[config.mk]
export PLATFORM = ihp-sg13g2
export DESIGN_NAME = sbqm_queue_ctrl
export DESIGN_NICKNAME = d
export VERILOG_FILES = /design/src/rtl/sbqm_queue_ctrl.sv
export SDC_FILE = /design/constraint.sdc
export NUM_CORES = 1
export LEC_CHECK = 0
export BUFFER_PORTS_ARGS = -buffer_cell sg13g2_buf_2
export CORE_AREA = 18 18 81 84
export DETAILED_ROUTE_END_ITERATION = 16
export DIE_AREA = 0 0 99 102
export GPL_ROUTABILITY_DRIVEN = 0
export MAX_ROUTING_LAYER = Metal4
export PLACE_DENSITY = 0.68
export SYNTH_ARGS = -nofsm -noshare
export SYNTH_HDL_FRONTEND = slang
export SYNTH_SLANG_ARGS = --single-unit
[constraint.sdc]
create_clock -name clk -period 2.9 [get_ports clk]
set_clock_uncertainty 0.1 [all_clocks]
set_input_delay 0.58 -clock clk [delete_from_list [all_inputs] [get_ports clk]]
set_output_delay 0.58 -clock clk [all_outputs]
set_load 0.05 [all_outputs]
[src/rtl/sbqm_queue_ctrl.sv]
`default_nettype none
// +----------------------------------------------------------------------------+
// | sbqm_queue_ctrl: customer counter with round-robin teller calling.         |
// | Revision 1.0                                                               |
// +----------------------------------------------------------------------------+
module sbqm_queue_ctrl #(
  parameter int N_TELLERS = 3,
  parameter int TW        = 2,
  parameter int MAX_COUNT = 7,
  parameter int CW        = 3,
  parameter int SVC_MIN   = 3,
  parameter int EW        = 8
) (
  input  logic                 clk,
  input  logic                 reset,
  input  logic                 entry_pulse,
  input  logic [N_TELLERS-1:0] teller_done,
  output logic [CW-1:0]        pcount,
  output logic                 empty,
  output logic                 full,
  output logic                 call_valid,
  output logic [TW-1:0]        call_teller,
  output logic                 rejected,
  output logic [EW-1:0]        wait_est
);

  localparam logic [31:0] WAIT_MAX = (32'd1 << EW) - 32'd1;

  logic [N_TELLERS-1:0] pending_q, pending_d;
  logic [TW-1:0]        rr_ptr_q, rr_ptr_d;
  logic [CW-1:0]        pcount_q, pcount_d;
  logic                 empty_q, empty_d;
  logic                 full_q, full_d;
  logic                 call_valid_q, call_valid_d;
  logic [TW-1:0]        call_teller_q, call_teller_d;
  logic                 rejected_q, rejected_d;
  logic [EW-1:0]        wait_est_q, wait_est_d;

  logic                 found;
  logic [TW-1:0]        winner;
  logic                 grant_req;
  logic                 inc;
  logic [N_TELLERS-1:0] grant_onehot;
  logic [31:0]          prod;

  // First pending teller at or above rr_ptr, wrapping at N_TELLERS.
  always_comb begin
    logic [31:0] idx;
    found  = 1'b0;
    winner = '0;
    idx    = '0;
    for (int i = 0; i < N_TELLERS; i++) begin
      idx = 32'(rr_ptr_q) + 32'(i);
      if (idx >= 32'(N_TELLERS)) idx = idx - 32'(N_TELLERS);
      if (!found && pending_q[idx[TW-1:0]]) begin
        found  = 1'b1;
        winner = idx[TW-1:0];
      end
    end
  end

  always_comb begin
    grant_req = (pcount_q != '0) && found;
    for (int j = 0; j < N_TELLERS; j++) begin
      grant_onehot[j] = grant_req && (winner == TW'(j));
    end

    pending_d = (pending_q & ~grant_onehot) | teller_done;

    rr_ptr_d      = rr_ptr_q;
    call_teller_d = call_teller_q;
    call_valid_d  = grant_req;
    if (grant_req) begin
      call_teller_d = winner;
      rr_ptr_d      = (winner == TW'(N_TELLERS - 1)) ? '0 : winner + TW'(1);
    end

    // A grant frees a slot, so a full queue still admits a simultaneous entry.
    inc        = entry_pulse && ((pcount_q < CW'(MAX_COUNT)) || grant_req);
    rejected_d = entry_pulse && !inc;

    pcount_d = pcount_q;
    if (inc && !grant_req)      pcount_d = pcount_q + CW'(1);
    else if (!inc && grant_req) pcount_d = pcount_q - CW'(1);

    empty_d = (pcount_d == '0);
    full_d  = (pcount_d == CW'(MAX_COUNT));

    prod       = 32'(pcount_d) * 32'(SVC_MIN);
    wait_est_d = (prod > WAIT_MAX) ? {EW{1'b1}} : prod[EW-1:0];
  end

  always_ff @(posedge clk or negedge reset) begin
    if (!reset) begin
      pending_q     <= '0;
      rr_ptr_q      <= '0;
      pcount_q      <= '0;
      empty_q       <= 1'b1;
      full_q        <= 1'b0;
      call_valid_q  <= 1'b0;
      call_teller_q <= '0;
      rejected_q    <= 1'b0;
      wait_est_q    <= '0;
    end else begin
      pending_q     <= pending_d;
      rr_ptr_q      <= rr_ptr_d;
      pcount_q      <= pcount_d;
      empty_q       <= empty_d;
      full_q        <= full_d;
      call_valid_q  <= call_valid_d;
      call_teller_q <= call_teller_d;
      rejected_q    <= rejected_d;
      wait_est_q    <= wait_est_d;
    end
  end

  assign pcount      = pcount_q;
  assign empty       = empty_q;
  assign full        = full_q;
  assign call_valid  = call_valid_q;
  assign call_teller = call_teller_q;
  assign rejected    = rejected_q;
  assign wait_est    = wait_est_q;

endmodule
`default_nettype wire

==> reports/qor.yml, run 1 <==
run_status:
  status: "complete, no violations"
routing:
  metal3WireLength_um: 1340
  via_per_inst: 5.95
  drt_drc_violations_left: 0
  metal2_length_um: 1510
  wl_per_cell_um: 20.9
  wl_metal4_um: 100
  drt-total-wl_um: 2950
  drt.antenna.violating_nets: 0
  num_vias: 839
  drt_first_pass_iters: 4
  first_iter_violations: 26
power_and_ir_drop:
  p_leak_nw: 134
  swShare_pct: 37.7
  ir_drop_mv: 2.43
  p_sw_uw: 372
  clkPwrFrac_pct: 9.2
  pwr-share-comb_pct: 42.5
  internal-power_uw: 615
  p_per_area_nw_per_um2: 510
  sequentialPowerShare_pct: 48.4
global_routing:
  grt_max_degree: 9
  antenna_found_initial: 0
  grt_use_total_pct: 6.23
  grt_pass1_vias: 828
  overflow: 0
  grt_first_pass_wirelength_um: 4850
finish:
  final_cell_area_um2: 1940
  antennaDiodeCount: 0
  synthToLayoutAreaGrowth_pct: 12.1
  drive_gt1_share_pct: 19.1
  final_nets: 146
  fillers: 261
worst_setup_path:
  path_class: "reg2out"
  arrival_ns: 0.79
  worstPathCellList: "buf_1 -> buf_2"
  r2r-start: "pcount[0]$_DFF_PN0_"
  crit_start: "pcount[0]$_DFF_PN0_"
  reg2reg_to: "wait_est[2]$_DFF_PN0_"
  critical_path.max_fanout: 7
  ff2ff_setup_slack_ns: 1.71
  critical-path-max-stage-delay_ns: 0.24
  worstPathRequired_ns: 2.22
  ff2ff_path_depth: 6
  cp-start-kind: "register"
  cp-end-kind: "primary output"
  cp_slowest_cell: "dfrbpq_1"
yosys:
  postSynthCellCount: 112
  synth_area_per_cell_um2: 15.4
  syn_area_um2: 1730
  ys_types: 27
  ys_warn_count: 1
  yosysSeqAreaShare_pct: 48.2
  synth-seq-cells: 17
floorplanning:
  die_area_um2: 10100
  num_io_pins: 23
  coreArea_um2: 4010
  num_rows: 17
  taps: 0
  fp.dieH_um: 102
  start_util_pct: 43.1
  dieWidth_um: 99
timing:
  worstMarginPinSlew_ns: 0.262
  max_freq_mhz: 680
  finalHoldViolations: 0
  tns_ns: 0
  rsz0062_at_grt: "false"
  fanout_violations: 0
  setup_viol: 0
  slew_headroom_pct: 89.6
  min_period_ns: 1.47
  slew_violations: 0
  post-route-period-util_pct: 50.7
placement:
  place_area_um2: 1870
  detailed_place_hpwl_um: 2300
  portBuffers: 19
clocking:
  cts_tree: "done"
  root_buffer: "buf_2"
  holdBufCountCts: 0
  htreeDepth: 2
  cts-resized-gates: 0
  clk_pin_slew_worst_paths_ns: 0.06
  postCtsSetupBuffers: 0
  clock_sinks: 17
  clk_latency_ns: 0.19
  clockBufferDepth: 2
  cts_buffers: 5
hold_path:
  hp-class: "reg2reg"
  whs_path_depth: 1
  min_delay_worst_endpoint: "call_teller[1]$_DFFE_PN0P_"
  hp-start: "call_teller[1]$_DFFE_PN0P_"
job:
  cap_violations: 0
## flip-flops by register name (all words and copies together), names as in the netlist
signal       flops
rr_ptr_q         1
call_valid       1
pcount           3
pending_q        3
rejected         1
wait_est         4
call_teller      2
empty            1
full             1
## cell type report
cell class | instances | area [µm²] | area share [%]
flip-flops and latches | 17 | 833 | 43.0
multi-input cells | 73 | 715 | 36.9
repair buffers | 29 | 245 | 12.7
inverters | 11 | 59.9 | 3.09
clock buffers | 5 | 45.4 | 2.34
tie cells | 3 | 21.8 | 1.12
clock inverters | 3 | 16.3 | 0.843
## layout by cell type (no fill, tap or decap), drive strengths merged
cell	n
a21o	4
o21ai	15
or3	2
inv	14
nand2b	5
tielo	3
mux2	1
nor4	2
or2	1
dfrbpq	17
and3	1
a21oi	6
buf	34
nand3	5
and2	3
xnor2	1
nor3	6
a221oi	2
a22oi	5
nor2	8
nand2	5
nor2b	1
## power groups by stage
stage	clock network (mW)	registers [mW]	logic [mW]
after floorplan	0	0.575	0.222
after global placement	0	0.481	0.416
after global routing	0.106	0.486	0.459
after CTS	0.0941	0.479	0.421
after detailed placement	0	0.484	0.419
final	0.0905	0.477	0.419
## cell families after synthesis
kind of cell / after synthesis / share of synthesized area [%]
flops: 17 / 48.2
mux: 1 / 1.05
xor+xnor: 1 / 0.840
compound gates: 32 / 18.8
other cells: 1 / 0.420
buf+inv: 21 / 9.98
simple gates: 39 / 20.7
## critical path, delay by kind of cell, from the launching register on
family	cells	cell delay, ns
buf+inv	2	0.36
flops	1	0.24
## synthesized netlist by cell type
library cell	number	area share (%)
buf_1	7	2.9
nand2b_1	5	2.6
or3_1	1	0.74
mux2_1	1	1.1
tielo	1	0.42
nor4_1	2	1.3
buf_4	1	0.84
and2_1	3	1.6
o21ai_1	15	7.9
nor3_1	5	2.6
nor2_1	8	3.4
dfrbpq_1	17	48
buf_8	2	2.7
a21o_1	4	2.9
a22oi_1	5	3.1
inv_1	11	3.5
nand2_1	4	1.7
nor2b_1	1	0.53
nor3_2	1	0.95
nand3_1	5	2.6
a21oi_1	6	3.2
or2_1	1	0.53
and3_1	1	0.74
xnor2_1	1	0.84
nand2_2	1	0.63
a221oi_1	2	1.7
or3_2	1	0.84
## stage by stage
step / std cells / worst slack, ns / total power, mW / utilization, % / hold slack (ns)
after floorplan: 114 / 1.62 / 0.797 / - / 0.204
after global placement: 133 / 1.44 / 0.897 / 46.7 / 0.209
after detailed placement: 133 / 1.42 / 0.903 / 46.7 / 0.210
after CTS: 141 / 1.41 / 0.993 / 48.3 / 0.226
after global routing: 141 / 1.34 / 1.05 / 48.3 / 0.246
final: 141 / 1.43 / 0.987 / 48.3 / 0.224
## how the worst max path moves through the flow
stage,to,slack (ns)
4_1_cts,pcount[0],1.41
2_1_floorplan,wait_est[0],1.62
5_1_grt,pcount[0],1.34
3_3_place_gp,wait_est[2]$_DFF_PN0_,1.44
6_report,pcount[0],1.43
3_5_place_dp,wait_est[2]$_DFF_PN0_,1.42
## per-layer routing
metal	vias up	share of wire [%]	global-route usage, %
Metal1	446	-	-
Metal2	364	51	11.3
Metal3	29	45	7.17
Metal4	0	3.4	0
Metal5	-	0	-
Note: power is estimated with default switching activity, not from simulation.
==> run 2: changes to the inputs <==
--- a/config.mk
+++ b/config.mk
@@ -11,7 +11,7 @@
 export DIE_AREA = 0 0 99 102
 export GPL_ROUTABILITY_DRIVEN = 0
 export MAX_ROUTING_LAYER = Metal4
-export PLACE_DENSITY = 0.68
+export PLACE_DENSITY = 0.71
 export SYNTH_ARGS = -nofsm -noshare
 export SYNTH_HDL_FRONTEND = slang
 export SYNTH_SLANG_ARGS = --single-unit
==> constraint.sdc (replaced) <==
create_clock -name clk -period 1.2 [get_ports clk]
set_clock_uncertainty 0.1 [all_clocks]
set_input_delay 0.24 -clock clk [delete_from_list [all_inputs] [get_ports clk]]
set_output_delay 0.24 -clock clk [all_outputs]
set_load 0.05 [all_outputs]
==> run 2 against run 1 <==
Effect of this change:
- sequential power rose by 140%
- largest power group unchanged
- critical path depth rose by 3
- combinational power rose by 140%
- clock power rose by 140%
- core utilization barely moved
==> reports/qor.yml, run 2 (synthesis gave the netlist of run 1 again) <==
floorplanning:
  fp.dieH_um: 102  # unchanged
  taps: 0  # unchanged
  start_util_pct: 43.1  # unchanged
  die_area_um2: 10100  # unchanged
  coreArea_um2: 4010  # unchanged
  dieWidth_um: 99  # unchanged
  num_io_pins: 23  # unchanged
  num_rows: 17  # unchanged
finish:
  final_common_cell: "buf_2"
  final_cell_mix: "buf_2, dfrbpq_1, o21ai_1"
  drive_gt1_share_pct: 19.9  # +0.71 points
  largest_register_ffs: 4  # unchanged
  synthToLayoutAreaGrowth_pct: 12.2  # about the same
  regArea_um2: 833  # unchanged
  antennaDiodeCount: 0  # unchanged
  multi_input_area_um2: 715  # unchanged
  final_nets: 146  # unchanged
  final_core_util_pct: 48.3  # about the same
  fillers: 254  # -2.7%
worst_setup_path:
  arrival_ns: 1.08  # +0.29 ns
  critical_path.endpoint: "wait_est[3]$_DFF_PN0_"
  worstPathRequired_ns: 1.15  # -1.07 ns
  reg2reg_to: "wait_est[3]$_DFF_PN0_"
  ff2ff_setup_slack_ns: 0.07  # -1.64 ns
  crit_start: "pending_q[1]$_DFF_PN0_"
  cp-end-kind: "register"
  critical_path.max_fanout: 7  # unchanged
  ff2ff_path_depth: 5  # -1
  path_class: "reg2reg"
  r2r-start: "pending_q[1]$_DFF_PN0_"
  cp-start-kind: "register"
global_routing:
  antenna_found_initial: 0  # unchanged
  grt_pass1_vias: 798  # -3.6%
  grt_max_degree: 9  # unchanged
  grt_use_total_pct: 6.05  # -0.19 points
  grt_first_pass_wirelength_um: 4720  # -2.7%
  overflow: 0  # unchanged
clocking:
  clk_pin_slew_worst_paths_ns: 0.06  # about the same
  clock_sinks: 17  # unchanged
  htreeDepth: 2  # unchanged
  cts_tree: "done"
  cts_buffers: 5  # unchanged
  root_buffer: "buf_2"
  clockBufferDepth: 2  # unchanged
  clk_latency_ns: 0.19  # about the same
run_status:
  status: "complete, no violations"
timing:
  rsz0062_at_grt: "false"
  setup_viol: 0  # unchanged
  slew_violations: 0  # unchanged
  post-route-period-util_pct: 94.1
  tns_ns: 0  # unchanged
  slew_headroom_pct: 89.4  # -0.12 points
  min_period_ns: 1.13
  max_freq_mhz: 886
  finalHoldViolations: 0  # unchanged
  fanout_violations: 0  # unchanged
  worstMarginPinSlew_ns: 0.265  # +0.00306 ns
routing:
  first_iter_violations: 79  # +200%
  num_vias: 859  # +2.4%
  drt.antenna.violating_nets: 0  # unchanged
  drt_drc_violations_left: 0  # unchanged
  via_per_inst: 6.09  # +2.4%
  drt-total-wl_um: 3000  # +1.8%
  drt_first_pass_iters: 4  # unchanged
  wl_per_cell_um: 21.3  # +1.8%
placement:
  detailed_place_hpwl_um: 2390  # +3.9%
  portBuffers: 19  # unchanged
power_and_ir_drop:
  finalPower_mw: 2.39  # +140%
  p_leak_nw: 136  # +1.2%
  p_per_area_nw_per_um2: 1230  # +140%
  ir_drop_mv: 5.82  # +140%
hold_path:
  whs_path_depth: 2  # +1
  hp-class: "in2reg"
job:
  cap_violations: 0  # unchanged
## run 2: metal layers
layer   wire length (µm)  track usage [%]  vias up
Metal5                 0                -        -
Metal4               110                0        0
Metal3              1320             6.35       30
Metal2              1580             11.7      381
Metal1                 -                -      448
## run 2: repair_timing
item,in CTS,in global routing
gates resized for setup,0,1
setup buffers,0,0
hold buffers,0,0
setup endpoints to repair,0,3
## run 2: final cells by class
cell class,instances,area share (%)
Clock buffer,5,2.34
Multi-Input combinational cell,73,36.9
Tie cell,3,1.12
Clock inverter,3,0.843
Sequential cell,17,43.0
Inverter,11,3.09
Timing Repair Buffer,29,12.7
## run 2: power by group
| group | internal, mW | switching (mW) |
|---|---|---|
| clock | 0.0901 | 0.126 |
| sequential | 1.06 | 0.101 |
| combinational | 0.342 | 0.671 |
## run 2: how the worst min path moves through the flow
stage                                          start                    endpoint  slack [ns]
after floorplan           call_teller[0]$_DFFE_PN0P_  call_teller[0]$_DFFE_PN0P_        0.20
after global placement           pcount[2]$_DFF_PN0_       wait_est[4]$_DFF_PN0_        0.21
after detailed placement  call_teller[1]$_DFFE_PN0P_  call_teller[1]$_DFFE_PN0P_        0.21
after CTS                             teller_done[1]      pending_q[1]$_DFF_PN0_        0.11
after global routing                  teller_done[1]      pending_q[1]$_DFF_PN0_        0.09
final                                 teller_done[1]      pending_q[1]$_DFF_PN0_        0.12
## run 2: worst max-delay path: stages (launching register included)
cell,delay (ns)
dfrbpq_1,0.23
or3_2,0.25
buf_1,0.13
nand2_1,0.08
o21ai_1,0.08
a221oi_1,0.13
## run 2: through the flow
| step | instance area [µm²] | hold slack (ns) | cells | setup slack, ns |
|---|---|---|---|---|
| 2_1_floorplan | 1740 | 0.204 | 114 | 0.0968 |
| 6_report | 1940 | 0.116 | 141 | 0.0713 |
| 5_1_grt | 1940 | 0.0941 | 141 | 0.0141 |
| 3_3_place_gp | 1870 | 0.206 | 133 | 0.116 |
| 4_1_cts | 1940 | 0.109 | 141 | 0.0497 |
| 3_5_place_dp | 1870 | 0.213 | 133 | 0.0864 |
==> run 3: changes to the inputs <==
--- a/config.mk
+++ b/config.mk
@@ -7,11 +7,13 @@
 export LEC_CHECK = 0
 export BUFFER_PORTS_ARGS = -buffer_cell sg13g2_buf_2
 export CORE_AREA = 18 18 81 84
+export CTS_BUF_LIST = sg13g2_buf_8
 export DETAILED_ROUTE_END_ITERATION = 16
 export DIE_AREA = 0 0 99 102
 export GPL_ROUTABILITY_DRIVEN = 0
 export MAX_ROUTING_LAYER = Metal4
 export PLACE_DENSITY = 0.71
+export RECOVER_POWER = 50
 export SYNTH_ARGS = -nofsm -noshare
 export SYNTH_HDL_FRONTEND = slang
 export SYNTH_SLANG_ARGS = --single-unit
==> run 3 against run 2 <==
Effect of this change:
- wire length increased by 0.40%
- critical endpoint unchanged
- global-route usage increased by 0.086 points
- die area unchanged
- cell area increased by 3.0%
- maximum frequency about the same
- non-clock buffer count unchanged
- critical path type unchanged
- sequential power about the same
- register-to-register slack about the same
==> reports/qor.yml, run 3 (synthesis gave the netlist of run 1 again) <==
clocking:
  clock_sinks: 17  # unchanged
  clk_pin_slew_worst_paths_ns: 0.03  # -0.03 ns
  cts_tree: "done"
  postCtsSetupBuffers: 0  # unchanged
  clockBufferDepth: 2  # unchanged
  root_buffer: "buf_8"
  holdBufCountCts: 0  # unchanged
  cts_buffers: 5  # unchanged
  cts-resized-gates: 0  # unchanged
  htreeDepth: 2  # unchanged
  clk_latency_ns: 0.14  # -0.05 ns
floorplanning:
  num_io_pins: 23  # unchanged
  fp.dieH_um: 102  # unchanged
  die_area_um2: 10100  # unchanged
  start_util_pct: 43.1  # unchanged
  num_rows: 17  # unchanged
  taps: 0  # unchanged
  dieWidth_um: 99  # unchanged
  coreArea_um2: 4010  # unchanged
hold_path:
  min_delay_worst_endpoint: "pending_q[1]$_DFF_PN0_"
  hp-start: "teller_done[1]"
  hp-class: "in2reg"
  whs_path_depth: 2  # unchanged
global_routing:
  grt_first_pass_wirelength_um: 4770  # +1.2%
  antenna_found_initial: 0  # unchanged
  grt_use_total_pct: 6.13  # +0.086 points
  overflow: 0  # unchanged
  grt_max_degree: 9  # unchanged
  grt_pass1_vias: 800  # +0.25%
finish:
  fillers: 250  # -1.6%
  final_cell_mix: "dfrbpq_1, buf_1, o21ai_1"
  final_nets: 146  # unchanged
  final_cell_area_um2: 2000  # +3.0%
  antennaDiodeCount: 0  # unchanged
  largest_register_ffs: 4  # unchanged
  regArea_um2: 833  # unchanged
  synthToLayoutAreaGrowth_pct: 15.5
  drive_gt1_share_pct: 14.2  # -5.7 points
  multi_input_area_um2: 715  # unchanged
  final_core_util_pct: 49.8  # +1.4 points
power_and_ir_drop:
  internal-power_mw: 1.70  # +14%
  clkPwrFrac_pct: 17.8  # +8.8 points
  ir_drop_mv: 7.21  # +24%
  p_per_area_nw_per_um2: 1320  # +6.9%
  pwr-share-comb_pct: 37.9  # -4.5 points
  p_sw_uw: 931  # +3.7%
  sequentialPowerShare_pct: 44.3  # -4.2 points
  finalPower_mw: 2.63  # +10%
  p_leak_nw: 134  # -1.4%
  swShare_pct: 35.4  # -2.2 points
routing:
  num_vias: 858  # -0.12%
  drt_drc_violations_left: 0  # unchanged
  wl_per_cell_um: 21.4  # +0.40%
  via_per_inst: 6.09  # -0.12%
  drt-total-wl_um: 3020  # +0.40%
  drt.antenna.violating_nets: 0  # unchanged
  first_iter_violations: 82  # +3.8%
  drt_first_pass_iters: 4  # unchanged
worst_setup_path:
  cp-start-kind: "register"
  arrival_ns: 1.03  # -0.05 ns
  ff2ff_path_depth: 5  # unchanged
  cp-end-kind: "register"
  critical_path.max_fanout: 7  # unchanged
  r2r-start: "pending_q[0]$_DFF_PN0_"
  path_class: "reg2reg"
  worstPathRequired_ns: 1.10  # -0.05 ns
  reg2reg_to: "wait_est[3]$_DFF_PN0_"
  ff2ff_setup_slack_ns: 0.07  # about the same
placement:
  portBuffers: 19  # unchanged
  place_area_um2: 1870  # unchanged
  detailed_place_hpwl_um: 2390  # unchanged
timing:
  rsz0062_at_grt: "false"
  slew_headroom_pct: 89.6  # +0.20 points
  max_freq_mhz: 886  # about the same
  setup_viol: 0  # unchanged
  fin_hold_ws_ns: 0.175  # +0.0590 ns
  post-route-period-util_pct: 94.0  # about the same
  worstMarginPinSlew_ns: 0.260  # -0.00490 ns
  min_period_ns: 1.13  # -0.000145 ns
  tns_ns: 0  # unchanged
  finalHoldViolations: 0  # unchanged
  fanout_violations: 0  # unchanged
  slew_violations: 0  # unchanged
job:
  cap_violations: 0  # unchanged
run_status:
  status: "complete, no violations"
-- run 3: changes by cell type in the layout (fill, tap and decap cells not counted) --
cell,before,now
buf_8,0,5
buf_1,9,17
buf_2,25,12
-- run 3: critical path, stage by stage, from the launching register on --
cell	delay [ns]
dfrbpq_1	0.22
or3_2	0.26
buf_1	0.13
nand2_1	0.08
o21ai_1	0.08
a221oi_1	0.12
-- run 3: worst max-delay path by stage --
stage	startpoint	end	slack, ns	cells after the start
floorplan	pcount[1]$_DFF_PN0_	pending_q[1]$_DFF_PN0_	0.1	5
global placement	pending_q[0]$_DFF_PN0_	wait_est[3]$_DFF_PN0_	0.12	5
detailed placement	pending_q[0]$_DFF_PN0_	wait_est[3]$_DFF_PN0_	0.09	5
CTS	pending_q[0]$_DFF_PN0_	wait_est[3]$_DFF_PN0_	0.07	5
global route	pending_q[0]$_DFF_PN0_	wait_est[2]$_DFF_PN0_	0.003	4
finish	pending_q[0]$_DFF_PN0_	wait_est[3]$_DFF_PN0_	0.07	5
-- run 3: final cells by class --
class	count	share of cell area, %
tie cells	3	1.09
repair buffers	29	11.6
clock inverters	3	0.818
clock buffers	5	5.91
flip-flops and latches	17	41.7
inverters	11	3.00
multi-input cells	73	35.8
-- run 3: power groups by stage --
stage                     Clock, mW  Sequential, mW  Combinational, mW
after floorplan                   0            1.39              0.536
after global placement            0            1.16               1.00
after CTS                     0.478            1.17               1.02
after detailed placement          0            1.17               1.01
after global routing          0.504            1.18               1.08
final                         0.469            1.17              0.996
-- run 3: metrics by stage --
step	cells	worst slack, ns
6_report	141	0.0714
3_3_place_gp	133	0.116
2_1_floorplan	114	0.0968
4_1_cts	141	0.0703
5_1_grt	141	0.00255
3_5_place_dp	133	0.0864
-- run 3: metal layers --
metal	global-route usage [%]	vias to the layer above	wire length, µm
Metal1	-	447	-
Metal2	12.0	380	1560
Metal3	6.35	31	1340
Metal4	0	0	115
Metal5	-	-	0
